===== src/rtl/bomberman_pkg.sv =====
// rtl/bomberman_pkg.sv - shared types and constants for the player damage path
package bomberman_pkg;

   typedef enum logic [1:0] {
      ALIVE_ST     = 2'd0,
      HIT_ST       = 2'd1,
      PROTECTED_ST = 2'd2,
      DEAD_ST      = 2'd3
   } damage_state_t;

   localparam logic [1:0] HIT_SRC_EXPL  = 2'b01;
   localparam logic [1:0] HIT_SRC_ENEMY = 2'b10;

   localparam int LIVES_INIT_DEF = 3;
   localparam int MAX_LIVES_DEF  = 7;

endpackage


===== src/rtl/collision_frame_latch.sv =====
// rtl/collision_frame_latch.sv - sticky per-frame explosion/enemy overlap flags
module collision_frame_latch (
   input  logic clk,
   input  logic reset,
   input  logic enable,
   input  logic start_of_frame,
   input  logic player_dr,
   input  logic explosion_dr,
   input  logic enemy_dr,
   output logic expl_flag,
   output logic enemy_flag
);

   logic expl_hit;
   logic enemy_hit;

   assign expl_hit  = player_dr && explosion_dr;
   assign enemy_hit = player_dr && enemy_dr;

   // A collision on the start-of-frame cycle seeds the next frame instead of the one being judged.
   always_ff @(posedge clk) begin
      if (reset || !enable) begin
         expl_flag  <= 1'b0;
         enemy_flag <= 1'b0;
      end else if (start_of_frame) begin
         expl_flag  <= expl_hit;
         enemy_flag <= enemy_hit;
      end else begin
         expl_flag  <= expl_flag  || expl_hit;
         enemy_flag <= enemy_flag || enemy_hit;
      end
   end

endmodule


===== src/rtl/player_damage_ctrl.sv =====
// rtl/player_damage_ctrl.sv - per-frame hit decision, lives counter and game-over tracking
module player_damage_ctrl
   import bomberman_pkg::*;
#(
   parameter int LIVES_INIT  = bomberman_pkg::LIVES_INIT_DEF,
   parameter int MAX_LIVES   = bomberman_pkg::MAX_LIVES_DEF,
   parameter int LIVES_W     = 3,
   parameter int ACK_TIMEOUT = 15
) (
   input  logic               clk,
   input  logic               reset,
   input  logic               startOfFrame,
   input  logic               player_dr,
   input  logic               explosion_dr,
   input  logic               enemy_dr,
   input  logic               player_invulnerable,
   input  logic               extra_life,
   input  logic               restart,
   output logic               player_hit,
   output logic [LIVES_W-1:0] lives,
   output logic               game_over,
   output logic [1:0]         hit_source
);

   localparam int TIMER_W = $clog2(ACK_TIMEOUT + 1);
   localparam logic [LIVES_W-1:0] LIVES_RST = LIVES_W'(LIVES_INIT);
   localparam logic [LIVES_W-1:0] LIVES_MAX = LIVES_W'(MAX_LIVES);
   localparam logic [TIMER_W-1:0] TIMER_END = TIMER_W'(ACK_TIMEOUT);

   damage_state_t      state;
   logic [TIMER_W-1:0] timer;
   logic               expl_flag;
   logic               enemy_flag;
   logic               latch_en;
   logic               evaluate;
   logic [LIVES_W-1:0] lives_dec;
   logic [LIVES_W-1:0] lives_next;

   assign latch_en = (state == ALIVE_ST) && !player_invulnerable;
   assign evaluate = latch_en && startOfFrame && (expl_flag || enemy_flag);

   collision_frame_latch u_latch (
      .clk            (clk),
      .reset          (reset || restart),
      .enable         (latch_en),
      .start_of_frame (startOfFrame),
      .player_dr      (player_dr),
      .explosion_dr   (explosion_dr),
      .enemy_dr       (enemy_dr),
      .expl_flag      (expl_flag),
      .enemy_flag     (enemy_flag)
   );

   // Decrement first, then the bonus, so a bonus on the fatal frame keeps the player alive.
   always_comb begin
      lives_dec  = lives;
      lives_next = lives;
      if (evaluate && lives != '0) begin
         lives_dec = lives - 1'b1;
      end
      lives_next = lives_dec;
      if (extra_life && state != DEAD_ST && lives_dec < LIVES_MAX) begin
         lives_next = lives_dec + 1'b1;
      end
   end

   always_ff @(posedge clk) begin
      if (reset || restart) begin
         state      <= ALIVE_ST;
         lives      <= LIVES_RST;
         player_hit <= 1'b0;
         game_over  <= 1'b0;
         hit_source <= 2'b00;
         timer      <= '0;
      end else begin
         player_hit <= 1'b0;
         lives      <= lives_next;
         case (state)
            ALIVE_ST: begin
               if (evaluate) begin
                  player_hit <= 1'b1;
                  hit_source <= (enemy_flag ? HIT_SRC_ENEMY : 2'b00) |
                                (expl_flag  ? HIT_SRC_EXPL  : 2'b00);
                  timer      <= '0;
                  if (lives_next == '0) begin
                     state     <= DEAD_ST;
                     game_over <= 1'b1;
                  end else begin
                     state <= HIT_ST;
                  end
               end
            end
            HIT_ST: begin
               // The timeout keeps a silent hit controller from freezing damage forever.
               if (player_invulnerable) begin
                  state <= PROTECTED_ST;
               end else if (timer == TIMER_END) begin
                  state <= ALIVE_ST;
               end else begin
                  timer <= timer + 1'b1;
               end
            end
            PROTECTED_ST: begin
               if (!player_invulnerable) begin
                  state <= ALIVE_ST;
               end
            end
            default: begin
               game_over <= 1'b1;
            end
         endcase
      end
   end

endmodule


===== config.mk =====
export PLATFORM = asap7
export DESIGN_NAME = player_damage_ctrl
export DESIGN_NICKNAME = d
export VERILOG_FILES = /design/src/rtl/bomberman_pkg.sv /design/src/rtl/collision_frame_latch.sv /design/src/rtl/player_damage_ctrl.sv
export SDC_FILE = /design/constraint.sdc
export NUM_CORES = 1
export LEC_CHECK = 0
export BUFFER_PORTS_ARGS = -buffer_cell BUFx2_ASAP7_75t_R
export CAP_MARGIN = 20
export CORE_AREA = 1 1 6.2 6.4
export CORNER = BC
export DETAILED_ROUTE_END_ITERATION = 16
export DIE_AREA = 0 0 7.2 7.4
export GPL_TIMING_DRIVEN = 0
export PLACE_DENSITY = 0.72
export SLEW_MARGIN = 5
export SYNTH_ARGS = -nofsm -noshare
export SYNTH_HDL_FRONTEND = slang
export SYNTH_SLANG_ARGS = --single-unit

===== constraint.sdc =====
# times in ps, capacitances in fF
create_clock -name clk -period 175 [get_ports clk]
set_input_delay 26.25 -clock clk [delete_from_list [all_inputs] [get_ports clk]]
set_output_delay 26.25 -clock clk [all_outputs]
set_load 3 [all_outputs]

==> Word-level counts from Yosys, hierarchy flattened <==
Index checks and enable logic that the tools add are counted.
{ "totals": {"regBits": 15, "output_inout_bits": 7, "elab_cells": 71} }
{ "classes": {"add_sub_neg": 3, "magnitude_cmp": 1, "n_eq_ne": 10, "muxes": 20, "bitwise": 3, "reduce_logical": 26} }
{ "ops": {"columns": ["operator", "n"], "rows": [
  ["2-bit two-way mux", 6],
  ["4-bit two-way mux", 3],
  ["2-bit != test (second input constant)", 5],
  ["1-bit logical AND", 8],
  ["4-bit case mux with 2 select lines", 1],
  ["4-bit AND reduction", 2],
  ["1-bit two-way mux", 6],
  ["3-bit two-way mux", 2],
  ["2-bit case mux with 3 select lines", 1],
  ["3-bit nonzero test", 2],
  ["1-bit logical OR", 5],
  ["4-bit by 1-bit adder with 4-bit output (second input constant)", 1],
  ["4-bit equality test (second input constant)", 1],
  ["2-bit OR reduction", 2],
  ["3-bit by 1-bit adder with 3-bit output (second input constant)", 1],
  ["3-bit logical NOT", 1],
  ["3-bit < comparator (second input constant)", 1],
  ["3-bit != test (second input constant)", 1],
  ["3-bit AND reduction", 1],
  ["3-bit by 1-bit subtractor with 3-bit output (second input constant)", 1],
  ["2-bit by 1-bit equality test with 1-bit output (second input constant)", 1],
  ["2-bit equality test (second input constant)", 1],
  ["1-bit logical NOT", 2],
  ["2-bit logical NOT", 1],
  ["other kinds (6)", 7]
]} }

==> Longest topological paths before layout <==
Gate-level depths: netlist (run 1).
{ "logic_depth": {"depth_word": 13, "depth_mapped": 7} }

==> Modules after synthesis <==
From an unflattened synthesis (run 1), not the netlist that was laid out.
{ "unflattened": {"hier_cells": 97, "area_unflattened_um2": 12.218} }
{ "modules_own_cells": {"columns": ["mod", "instances", "cells_each", "area_each_um2", "seq_area_each_um2"], "rows": [
  ["player_damage_ctrl", 1, 86, 10.920, 3.791],
  ["collision_frame_latch", 1, 11, 1.298, 0.583]
]} }

==> Worst setup path after synthesis (run 1) <==
OpenSTA, ideal clock, no wires.
{ "synth_timing": {"path_kind": "register to register", "from": "register state[0]", "to": "register timer[1]", "arrival_time_ps": 157.7, "slack_ps": 2.0, "path_stages_with_launch": 7, "cell_sequence": "DFFHQNx1 -> BUFx6f -> INVx1 -> AND4x2 -> OA21x2 -> XNOR2x1 -> AND3x1"} }
{ "synth_via": {"elab_chain_len": 6, "word_cells_on_any_way": 11} }
{ "synth_lines": {"columns": ["item", "line_no", "text"], "rows": [
  ["start: declaration", "player_damage_ctrl.sv:30", "damage_state_t state;"],
  ["start signal: assignment", "player_damage_ctrl.sv:69", "state <= ALIVE_ST;"],
  ["start signal: assignment", "player_damage_ctrl.sv:86", "state <= DEAD_ST;"],
  ["start signal: assignment", "player_damage_ctrl.sv:89", "state <= HIT_ST;"],
  ["2-bit logical NOT", "player_damage_ctrl.sv:39, player_damage_ctrl.sv:78", null],
  ["1-bit logical AND", "player_damage_ctrl.sv:39", "assign latch_en = (state == ALIVE_ST) && !player_invulnerable;"],
  ["1-bit logical AND (2 in a row)", "player_damage_ctrl.sv:40", "assign evaluate = latch_en && startOfFrame && (expl_flag || enemy_flag);"],
  ["2-bit != test (no source line)", null, null],
  ["4-bit AND reduction (no source line)", null, null],
  ["end signal: assignment", "player_damage_ctrl.sv:100", "timer <= timer + 1'b1;"],
  ["end: declaration", "player_damage_ctrl.sv:31", "logic [TIMER_W-1:0] timer;"]
]} }
Several ways; a longest one is shown, not always the timed one.
A chain may end at the register's enable or synchronous reset.

==> Final worst setup path (run 1) <==
{ "layout_timing": {"from": "register state[1]", "to": "register timer[1]"} }
Same word-level chain as after synthesis.

==> results of run 1 <==
==> through the flow <==
step / setup TNS, ps / instance area (µm²) / util / std cells
global placement: -5.10 / 15.1 / 0.575 / 157
detailed placement: -5.28 / 15.1 / 0.575 / 157
CTS: 0 / 15.4 / 0.587 / 161
finish: 0 / 15.5 / 0.587 / 161
floorplan: 0 / 12.9 / - / 104
global route: 0 / 15.5 / 0.587 / 161
==> synthesized netlist by cell type, drive strengths merged <==
| cell | instances | area, µm² |
|---|---|---|
| AOI21 | 6 | 0.700 |
| OA211 | 4 | 0.467 |
| BUF | 5 | 0.510 |
| NAND2 | 8 | 0.758 |
| NOR2 | 3 | 0.262 |
| AND5 | 3 | 0.525 |
| OR3 | 6 | 0.525 |
| AO22 | 2 | 0.262 |
| AO21 | 5 | 0.437 |
| DFFHQN | 15 | 4.37 |
| AND4 | 4 | 0.423 |
| AO31 | 1 | 0.233 |
| OAI21 | 3 | 0.350 |
| AND3 | 3 | 0.262 |
| XNOR2 | 2 | 0.350 |
| OR2 | 2 | 0.175 |
| AND2 | 5 | 0.437 |
| INV | 16 | 0.700 |
| OR4 | 5 | 0.510 |
| NAND3 | 1 | 0.160 |
| OA21 | 5 | 0.510 |
==> worst min-delay path, stage by stage <==
cell and delay, ps:
BUFx2 10, AO22x1 12, AND2x2 13
==> cell type report <==
type                       count  area (µm²)
fill                         152        10.9
multi-input combinational     68        7.35
sequential                    15        4.37
tap                           38        1.11
timing repair buffer          15        1.09
inverter                      16       0.714
buffer                         5       0.525
clock buffer                   4       0.292
==> power by group through the flow <==
stage,clock network [µW],registers (µW),logic [µW]
floorplan,0,138,23.9
global placement,0,138,32.7
detailed placement,0,138,33.1
CTS,74.1,133,33.2
global route,78.2,133,34.5
finish,73.1,133,33.0
==> what timing repair did <==
item / CTS / global route
pin swaps: 0 / 0
gates resized for setup: 1 / 1
setup endpoints to repair: 1 / 1
hold buffers: 0 / 0
==> layer usage <==
| metal | track usage | vias up | wire length [µm] |
|---|---|---|---|
| M1 | - | 395 | - |
| M2 | 0.116 | 492 | 83 |
| M3 | 0.110 | 35 | 105 |
| M4 | 0.0255 | 13 | 17 |
| M5 | 0.0226 | 0 | 10 |
| M6 | 0 | 0 | 0 |
| M7 | 0 | - | 0 |
==> state kept, by name, summed over array words and instances (netlist names) <==
register and flops:
lives 3, u_latch.expl_flag 1, state 2, game_over 1, player_hit 1, u_latch.enemy_flag 1
timer 4, hit_source 2
==> cell families after synthesis <==
family / count (synthesis)
DFF: 15
and+or+nand+nor: 40
buffers and inverters: 21
xor gates and xnor gates: 2
AOI/OAI and AO/OA: 26
==> worst paths after layout <==
check             slack (ps)  cells after the start                end          from
setup / recovery           6                      5           timer[1]      state[1]
hold / removal            17                      3  u_latch.expl_flag  explosion_dr
setup reg to reg           6                      5           timer[1]      state[1]
hold reg to reg           51                      2           timer[1]      timer[1]
==> cell usage in the layout (no fill, tap or decap), types with 4 or more instances in the layout <==
master	netlist	routed
OA211x2	4	4
OR3x1	6	6
OR4x1	5	5
BUFx2	3	21
AO21x1	5	5
OA21x2	5	5
DFFHQNx1	15	15
AOI21x1	6	6
NAND2x1	7	7
INVx1	16	15
AND2x2	5	5
==> results.md, run 1 <==
Clock network:
- The number of setup buffers added after CTS is 0.
- The TritonCTS clock tree is done.
- The buffer type at the clock tree root is BUFx2.
- The number of buffers created by CTS is 3.
- The clock-pin slew on the worst setup and hold paths is about 20 ps.
- The longest clock path from root to sink contains 2 buffers.
- The clock net in this run drives a total of 15 sinks.
- The clock latency at the later pin of the worst-skew pair is 32 ps.
- The total number of H-tree levels is 1.

Yosys:
- After synthesis the netlist holds a flip-flop and latch count of 15.
- The area share of xor/xnor cells in the synthesized design is 0.0271.
- The number of nets in the synthesized netlist is 113.
- The post-synthesis share of cell area spent on and, or, nand and nor gates is 0.312.
- The sequential fraction of the synthesis area is 0.338.
- The synthesized instance count is 104.
- By area, the combinational part of the netlist is dominated by simple AND/OR/NAND/NOR gates.
- The mean area per synthesized cell is 0.124 µm².
- The cell area that synthesis handed to floorplanning was around 13 µm².
- The synthesis warning total is 1.
- The netlist uses 25 different library cells.
- The synthesized-area fraction occupied by ao, oa, aoi and oai cells is 0.229.
- The adder and majority cell fraction of the synthesized area is 0.

Power and ir drop:
- The switching share of power is 0.263.
- The leakage power figure is 0.00989 µW.
- The power density normalized to cell area is ~15000 nW/µm².
- The design draws between 200 and 250 µW.
- The part of the power in combinational logic is 0.138.
- The maximum ir drop on the vdd rail is between 8 and 9 mV.
- The share of total power dissipated in sequential elements is 0.556.
- The switching power is between 60 and 70 µW.
- The internal power of the cells is between 150 and 200 µW.
- Of the total power, the clock network draws 0.306.

Place:
- The half-perimeter wire length after placement is around 180 µm.
- The routability congestion estimate from global placement is about 0.50.
- The setup slack after placement is -5.28 ps.
- In this run the tool buffered the top-level ports with 15 buffer cells.

Routing:
- The number of antenna-violating nets in the routed design is 0.
- The wire length per cell is 1.34 µm.
- The final routed DRC violation total is 0.
- The total detailed-routing wirelength is roughly 220 µm.
- The first-pass iteration count of the detailed router is 2.
- The number of DRC violations after detailed-routing iteration 0 is 18.
- Detailed routing inserted a total of between 900 and 1000 vias.
- The mean number of vias per cell is 5.81.

Timing:
- Dividing the final minimum period by the clock period gives 0.964.
- Once routing completed, OpenROAD measured the worst setup slack at roughly 6.3 ps.
- The count of final hold-check violations is 0.
- The final-report setup violation count is 0.
- The post-layout minimum cycle time is between 150 and 200 ps.
- Timing would allow up to just under 6 GHz.
- The count of pins over their slew limit is 0.
- Hold is met by around 17 ps.
- Setup repair after global routing left no endpoint under its margin.
- For the pin with the worst max-slew slack, the measured transition is between 40 and 50 ps.
- The worst slew margin relative to its limit is 0.852.
- For the final database, setup skew stands at between 1.5 and 2 ps.

Worst setup path:
- The signal on the critical path passes through BUFx3 > AND5x2 > OA21x2 > XNOR2x1 > AND3x1.
- The cell class contributing the biggest share of worst-path delay is simple AND/OR/NAND/NOR gates.
- The largest single stage delay on the critical path is between 40 and 50 ps.
- The highest net fanout along the worst path is 10.
- The number of buffer and inverter instances along the worst setup path is 1.
- For the worst setup path, the data arrival time is 195 ps.
- The kind of launch point of the worst setup path is a flip-flop.
- The critical path in this run is classified as reg -> reg.
- The required time at the endpoint of the critical path is 201 ps.
- The slowest cell on the critical path is DFFHQNx1.
- The sort of element at the end of the critical path is a flip-flop.

Floorplanning:
- The area of the die is between 50 and 60 µm².
- The die boundary height is 7.40 µm.
- The number of top-level pins is 16.
- Row generation in the floorplan step produced 19 rows.
- The initial cell density of the core is 0.491.
- The core footprint is 26.3 µm².
- The horizontal die dimension is a little over 7 µm.

Finish:
- In the final layout, the share of cells above drive strength 1 is 0.366.
- The layout net count is around 130.
- The diode insertion count for antenna repair is 0.
- From synthesis to final layout, the design area changed by 19.5%.

Global routing:
- Entering global routing, the biggest net connects 11 pins.
- The number of global-route vias before repair is around 910.
- For this run, the total global-route usage over all layers was measured as 0.0558.
- The wire length of the first global-routing pass is 375 µm.
- Global routing finished with a remaining overflow of 0.

Worst hold path:
- The type of the worst min-delay path is in -> reg.

Flow run:
- Across the run, the number of max-cap violations was 0.

Status:
- The run finished with clean final reports.
(Power assumes the default switching activity.)
==> inputs of run 2 (changes only) <==
CORE_AREA = 1 1 6 6.7   (was 1 1 6.2 6.4)
DIE_AREA = 0 0 7 7.7   (was 0 0 7.2 7.4)
PLACE_DENSITY = 0.71   (was 0.72)
==> run 2 against run 1 <==
  * Fmax fell by 1.0%
  * Cell count increased by 1.2%
  * Core utilization down 0.90 points
  * First-iteration DRC count did not move
  * Total power is 0.20% lower
  * Sequential share of layout area fell by 0.11 points
  * Critical path depth unchanged
  * Die area grew 1.2%
  * Clock skew up 0.11 ps
  * Register-to-register slack got worse by 2 ps
  * Clock power shrank 0.7%
  * Routed wire length decreased by 1.4%
  * Critical endpoint unchanged
  * Largest cell class unchanged
  * Largest power group unchanged
  * Highest routed layer unchanged
==> results.md, run 2 (same netlist as run 1, synthesis figures left out) <==
Status:
- Result of the run: completed (unchanged).

Finish:
- The area of all placed cells without fillers is 15.5 µm² (about the same).
- The layout-stage area growth over the synthesis result is 20.0% (was 19.5%).
- The most common cell after layout, fill and taps aside is BUFx2 (unchanged).
- The number of flip-flops under the largest register name is 4 (unchanged).
- The number of filler instances in the final layout is 155 (was 152).
- Commonest cells after routing, fill and taps aside: BUFx2 (21), INVx1 (15), DFFHQNx1 (15) (unchanged).
- The diode insertion count for antenna repair is 0 (unchanged).
- The number of cells in the finished layout apart from fillers came to 163 (was 161).
- The share of layout cells above drive strength 1 came to 0.366 (unchanged).
- The top register by number of flip-flops is timer (unchanged).
- The sequential cell area is 4.37 µm² (unchanged).
- The layout net count is 133 (unchanged).
- The multi-input gate area in the final layout is 7.35 µm² (unchanged).
- Registers with the highest flip-flop counts: timer (4), lives (3) (unchanged).

Worst setup path:
- The cell class contributing the biggest share of worst-path delay is simple AND/OR/NAND/NOR gates (unchanged).
- The highest net fanout along the worst path is 10 (unchanged).
- CP Cell Sequence: BUFx3 > AND5x2 > OA21x2 > XNOR2x1 > AND3x1 (unchanged).
- The kind of critical path is reg -> reg (unchanged).
- The largest stage delay on the critical path is 47 ps (about the same).
- The kind of launch point of the worst setup path was a flip-flop (unchanged).
- The sort of element at the end of the critical path is a flip-flop (unchanged).
- The required time at the endpoint of the critical path is 200 ps (was 201 ps).
- The number of buffer and inverter instances along the worst setup path came to 1 (unchanged).
- The slowest cell on the critical path is DFFHQNx1 (unchanged).
- The data arrival time of the critical path is 195 ps (about the same).

Global routing:
- The largest net degree at the start of global routing is 11 (unchanged).
- The total global routing overflow came to 0 (unchanged).
- The global router's overall resource usage is 0.0515 (was 0.0558).
- The number of global-route vias before repair is 848 (was 905).
- The wire length of the first global-routing pass is 356 µm (was 375 µm).

Floorplanning:
- The horizontal die dimension was 7 µm (was 7.20 µm).
- The row count is 20 (was 19).
- The die boundary height is 7.70 µm (was 7.40 µm).
- The number of top-level pins is 16 (unchanged).
- The core footprint is 26.8 µm² (was 26.3 µm²).
- The area of the die is 53.9 µm² (was 53.3 µm²).
- The initial cell density of the core was 0.482 (was 0.491).

Timing:
- The actual transition at the worst max-transition pin came to 50.0 ps (was 47.4 ps).
- The maximum achievable frequency is 5.87 GHz (was 5.93 GHz).
- The post-layout minimum cycle time was 170 ps (was 169 ps).
- The final-report setup violation count was 0 (unchanged).
- The count of pins over their slew limit is 0 (unchanged).
- The count of final hold-check violations is 0 (unchanged).
- Setup repair after global routing missed its margin: false (unchanged).
- The worst slew margin relative to its limit is 0.844 (was 0.852).
- The post-route clock period utilization is 0.974 (was 0.964).
- The final worst clock skew is 2.06 ps (was 1.95 ps).

Place:
- The placed cell area is 15.2 µm² (was 15.1 µm²).
- The number of instances in the placed design came to 159 (was 157).
- The half-perimeter wire length after placement is 165 µm (was 176 µm).
- The number of input and output port buffers inserted was 15 (unchanged).
- The routability congestion estimate from global placement was 0.485 (was 0.500).

Clock network:
- The buffer levels on the longest clock path is 2 (unchanged).
- The quantity of hold-fixing buffers added after cts is 0 (unchanged).
- The total number of H-tree levels is 1 (unchanged).
- The TritonCTS clock tree is done (unchanged).
- The number of sinks on the clock net is 15 (unchanged).
- The clock-pin slew on the worst setup and hold paths is 19 ps (was 20 ps).
- The buffer type at the clock tree root is BUFx2 (unchanged).
- The number of buffers created by CTS is 3 (unchanged).
- The clock latency at the later pin of the worst-skew pair is 32 ps (about the same).

Power and ir drop:
- The power density normalized to cell area was 15400 nW/µm² (about the same).
- The maximum ir drop on the vdd rail came to 5.26 mV (was 8.07 mV).
- The total design power came to 238 µW (was 239 µW).
- The leakage power figure is 0.00989 µW (unchanged).

Routing:
- The mean number of vias per cell is 5.87 (was 5.81).
- The first-pass iteration count of the detailed router came to 2 (unchanged).
- The final routed DRC violation total is 0 (unchanged).
- The wire length per cell was 1.31 µm (was 1.34 µm).
- The number of DRC violations after detailed-routing iteration 0 was 18 (unchanged).
- The total detailed-routing wirelength is 213 µm (was 216 µm).
- The via count of the routed design is 957 (was 935).
- The number of antenna-violating nets in the routed design is 0 (unchanged).

Flow run:
- The number of max-cap violations is 0 (unchanged).

Worst hold path:
- The type of the worst min-delay path is in -> reg (unchanged).
-- run 2: path summary, 6_finish.rpt --
path,start,cells after the start,endpoint,slack (ps)
min reg2reg,timer[1],2,timer[1],50
min,explosion_dr,3,u_latch.expl_flag,16
max reg2reg,state[1],5,timer[1],5
max,state[1],5,timer[1],5
-- run 2: cell type report --
class	count	area share
Sequential cell	15	0.282
Clock buffer	4	0.0188
Inverter	16	0.0461
Multi-Input combinational cell	68	0.474
Timing Repair Buffer	15	0.0705
Buffer	5	0.0338
Tap cell	40	0.0752
-- run 2: worst register-to-register path, stage by stage (launching register included) --
cell and delay [ps]:
DFFHQNx1 47, BUFx3 24, AND5x2 36, OA21x2 24, XNOR2x1 15, AND3x1 18
-- run 2: routing by layer --
| layer | vias up | routed length (µm) | GRT usage |
|---|---|---|---|
| M1 | 395 | - | - |
| M3 | 44 | 103 | 0.0954 |
| M6 | 0 | 0 | 0 |
| M4 | 12 | 18 | 0.0216 |
| M5 | 0 | 9 | 0.0253 |
| M7 | - | 0 | 0 |
| M2 | 506 | 82 | 0.111 |
-- run 2: what timing repair did --
action | in CTS | in global routing
setup endpoints to repair | 1 | 1
setup buffers | 0 | 0
gates cloned | 0 | 0
resized for setup | 1 | 1
-- run 2: report_power, final --
part	internal, µW	leakage (µW)	switching, µW
clock	30.5	0.000174	42.1
combinational	14.7	0.00731	18.2
sequential	131	0.00240	1.91
-- run 2: per-stage QoR --
stage / setup TNS (ps) / hold WS (ps) / setup WS, ps / utilization
2_1_floorplan: 0 / 40.6 / 1.96 / -
3_3_place_gp: -5.26 / 49.4 / -5.26 / 0.566
3_5_place_dp: -6.38 / 49.9 / -6.38 / 0.566
4_1_cts: 0 / 15.5 / 0.442 / 0.578
5_1_grt: 0 / 15.1 / 0.896 / 0.578
6_report: 0 / 16.0 / 4.63 / 0.578
==> inputs of run 3 (changes only) <==
BUFFER_PORTS_ARGS = not set   (was -buffer_cell BUFx2_ASAP7_75t_R)
CORE_AREA = 1 1 5.8 6.4   (was 1 1 6 6.7)
DIE_AREA = 0 0 6.8 7.4   (was 0 0 7 7.7)
DONT_BUFFER_PORTS = 1   (was not set)
TNS_END_PERCENT = 20   (was not set)
==> run 3 against run 2 <==
  * Global-route usage rose by 0.31 points
  * Routed wire length fell by 1.9%
  * Worst setup slack improved by 1.0 ps
  * Sequential share of layout area rose by 2.3 points
  * Sequential cell count unchanged
  * Clock power about the same
  * First-iteration DRC count shrank 61%
  * Non-clock buffer count shrank 15
  * Register-to-register slack about the same
  * Sequential power about the same
  * Clock skew rose by 0.15 ps
  * Critical path depth did not move
==> results.md, run 3 (same netlist as run 1, synthesis figures left out) <==
Status:
- Result of the run: completed (unchanged).

Clock network:
- The number of setup buffers added after CTS is 0 (unchanged).
- The buffer levels on the longest clock path is 2 (unchanged).
- The total number of H-tree levels came to 1 (unchanged).
- The clock latency at the later pin of the worst-skew pair is 32 ps (about the same).
- The buffer type at the clock tree root is BUFx2 (unchanged).
- The number of buffers created by CTS is 3 (unchanged).
- The TritonCTS clock tree was done (unchanged).
- The clock-pin slew on the worst setup and hold paths came to 20 ps (was 19 ps).
- The number of sinks on the clock net is 15 (unchanged).

Routing:
- The wire length per cell is 1.43 µm (was 1.31 µm).
- The wire length on M3 was 96 µm (was 103 µm).
- The uppermost layer routed is M5 (unchanged).
- The wire length on M2 is 80 µm (was 82 µm).
- The mean number of vias per cell is 6.40 (was 5.87).
- The total detailed-routing wirelength is 209 µm (was 213 µm).
- The number of antenna-violating nets in the routed design is 0 (unchanged).
- The via count of the routed design is 935 (was 957).
- The final routed DRC violation total is 0 (unchanged).
- The number of DRC violations after detailed-routing iteration 0 is 7 (was 18).
- The M4 wirelength from detailed routing is 20 µm (was 18 µm).
- The first-pass iteration count of the detailed router is 2 (unchanged).

Timing:
- The post-layout minimum cycle time is 169 ps (was 170 ps).
- The actual transition at the worst max-transition pin is 49.1 ps (was 50.0 ps).
- The final-report setup violation count was 0 (unchanged).
- The post-route clock period utilization is 0.968 (was 0.974).
- The worst slew margin relative to its limit is 0.847 (was 0.844).
- The final worst slack is 5.65 ps (was 4.63 ps).
- The count of pins over their slew limit is 0 (unchanged).
- The final worst clock skew is 2.21 ps (was 2.06 ps).
- The setup TNS after final layout is 0 ps (unchanged).
- Setup repair after global routing missed its margin: false (unchanged).
- The count of final hold-check violations came to 0 (unchanged).
- The maximum achievable frequency was 5.91 GHz (was 5.87 GHz).

Place:
- The placed cell area is 14.0 µm² (was 15.2 µm²).
- The routability congestion estimate from global placement is 0.504 (was 0.485).
- The half-perimeter wire length after placement is 161 µm (was 165 µm).
- The setup slack after placement is -5.29 ps (was -6.38 ps).
- The number of input and output port buffers inserted is 0 (was 15).

Floorplanning:
- The row count is 19 (was 20).
- The initial cell density of the core is 0.530 (was 0.482).
- The horizontal die dimension is 6.80 µm (was 7 µm).
- The area of the die was 50.3 µm² (was 53.9 µm²).
- The die boundary height is 7.40 µm (was 7.70 µm).
- The core footprint is 24.4 µm² (was 26.8 µm²).
- The number of top-level pins was 16 (unchanged).

Global routing:
- The total global routing overflow came to 0 (unchanged).
- The wire length of the first global-routing pass is 338 µm (was 356 µm).
- The number of global-route vias before repair came to 814 (was 848).
- The global router's overall resource usage is 0.0546 (was 0.0515).
- The largest net degree at the start of global routing was 11 (unchanged).

Finish:
- Commonest cells after routing, fill and taps aside: INVx1 (15), DFFHQNx1 (15), NAND2x1 (7) (was BUFx2 (21), INVx1 (15), DFFHQNx1 (15)).
- The diode insertion count for antenna repair came to 0 (unchanged).
- The number of filler instances in the final layout is 139 (was 155).
- The share of layout cells above drive strength 1 is 0.278 (was 0.366).
- The layout net count is 118 (was 133).
- The layout-stage area growth over the synthesis result is 11.1% (was 20.0%).
- The number of flip-flops under the largest register name was 4 (unchanged).
- The area of all placed cells without fillers is 14.4 µm² (was 15.5 µm²).
- The top register by number of flip-flops is timer (unchanged).
- The share of the core filled with cells in the final layout is 0.589 (was 0.578).
- Registers with the highest flip-flop counts: timer (4), lives (3) (unchanged).

Power and ir drop:
- The power density normalized to cell area was 16100 nW/µm² (was 15400 nW/µm²).
- The clock share of power is 0.313 (was 0.305).
- The leakage power figure is 0.00904 µW (was 0.00989 µW).
- The switching share of power is 0.256 (was 0.261).
- The part of the power in combinational logic is 0.112 (was 0.138).
- The switching power is 59.1 µW (was 62.2 µW).
- The maximum ir drop on the vdd rail is 6.19 mV (was 5.26 mV).
- The share of power burned in registers came to 0.574 (was 0.557).
- The internal power of the cells is 172 µW (was 176 µW).

Flow run:
- The number of max-cap violations is 0 (unchanged).

Worst hold path:
- The type of the worst min-delay path is in -> reg (unchanged).

Worst setup path:
- The internal reg-to-reg setup slack is 6 ps (was 5 ps).
- The cell class contributing the biggest share of worst-path delay is simple AND/OR/NAND/NOR gates (unchanged).
- The number of buffer and inverter instances along the worst setup path is 1 (unchanged).
- The kind of launch point of the worst setup path is a flip-flop (unchanged).
- The data arrival time of the critical path is 194 ps (was 195 ps).
- The kind of critical path was reg -> reg (unchanged).
- The slowest cell on the critical path is DFFHQNx1 (unchanged).
- The largest stage delay on the critical path came to 47 ps (about the same).
- The highest net fanout along the worst path was 10 (unchanged).
- The sort of element at the end of the critical path is a flip-flop (unchanged).
- CP Cell Sequence: BUFx3 > AND5x2 > OA21x2 > XNOR2x1 > AND3x1 (unchanged).
- The required time at the endpoint of the critical path was 199 ps (was 200 ps).
[run 3: changes by cell type in the layout (fill, tap and decap cells not counted)]
cell,previous run,this run
BUFx2,21,6
[run 3: final cells by class]
cell class              instances  area, µm²  area share
multi-input cells              68       7.35       0.512
flip-flops and latches         15       4.37       0.305
well taps                      38       1.11      0.0772
inverters                      16      0.714      0.0497
plain buffers                   5      0.525      0.0365
clock buffers                   4      0.292      0.0203
[run 3: layer usage]
metal / GRT usage / vias to the layer above
M3: 0.105 / 58
M6: 0 / 0
M7: 0 / -
M2: 0.115 / 499
M1: - / 365
M5: 0.0248 / 0
M4: 0.0237 / 13
[run 3: path summary, 6_finish.rpt]
check | start | cells past startpoint | endpoint
max reg2reg | state[1] | 5 | timer[1]
min reg2reg | timer[1] | 2 | timer[1]
max | state[1] | 5 | timer[1]
min | explosion_dr | 2 | u_latch.expl_flag
[run 3: power by group through the flow]
stage / registers, µW / logic [µW] / clock network (µW)
after floorplan: 138 / 23.9 / 0
after global placement: 138 / 25.6 / 0
after detailed placement: 138 / 25.8 / 0
after CTS: 133 / 25.9 / 74.0
after global routing: 133 / 26.8 / 76.4
final: 133 / 25.9 / 72.4
[run 3: worst register-to-register path, delay by kind of cell, from the launching register on]
family                    cells  stage delay (ps)
buffers and inverters         1               23
AOI/OAI and AO/OA             1               23
and+or+nand+nor               2               54
xor gates and xnor gates      1               15
DFF                           1               47
[run 3: timing repair]
item,CTS,global route
resized for setup,1,1
hold buffers,0,0
endpoints found under the setup margin,1,1
endpoints found under the hold margin,0,0
[run 3: stage by stage]
step	hold slack, ps	total power [µW]	cells
after floorplan	40.6	161	104
after global placement	40.8	163	142
after detailed placement	41.8	164	142
after CTS	4.80	232	146
after global routing	4.10	236	146
final	4.86	231	146
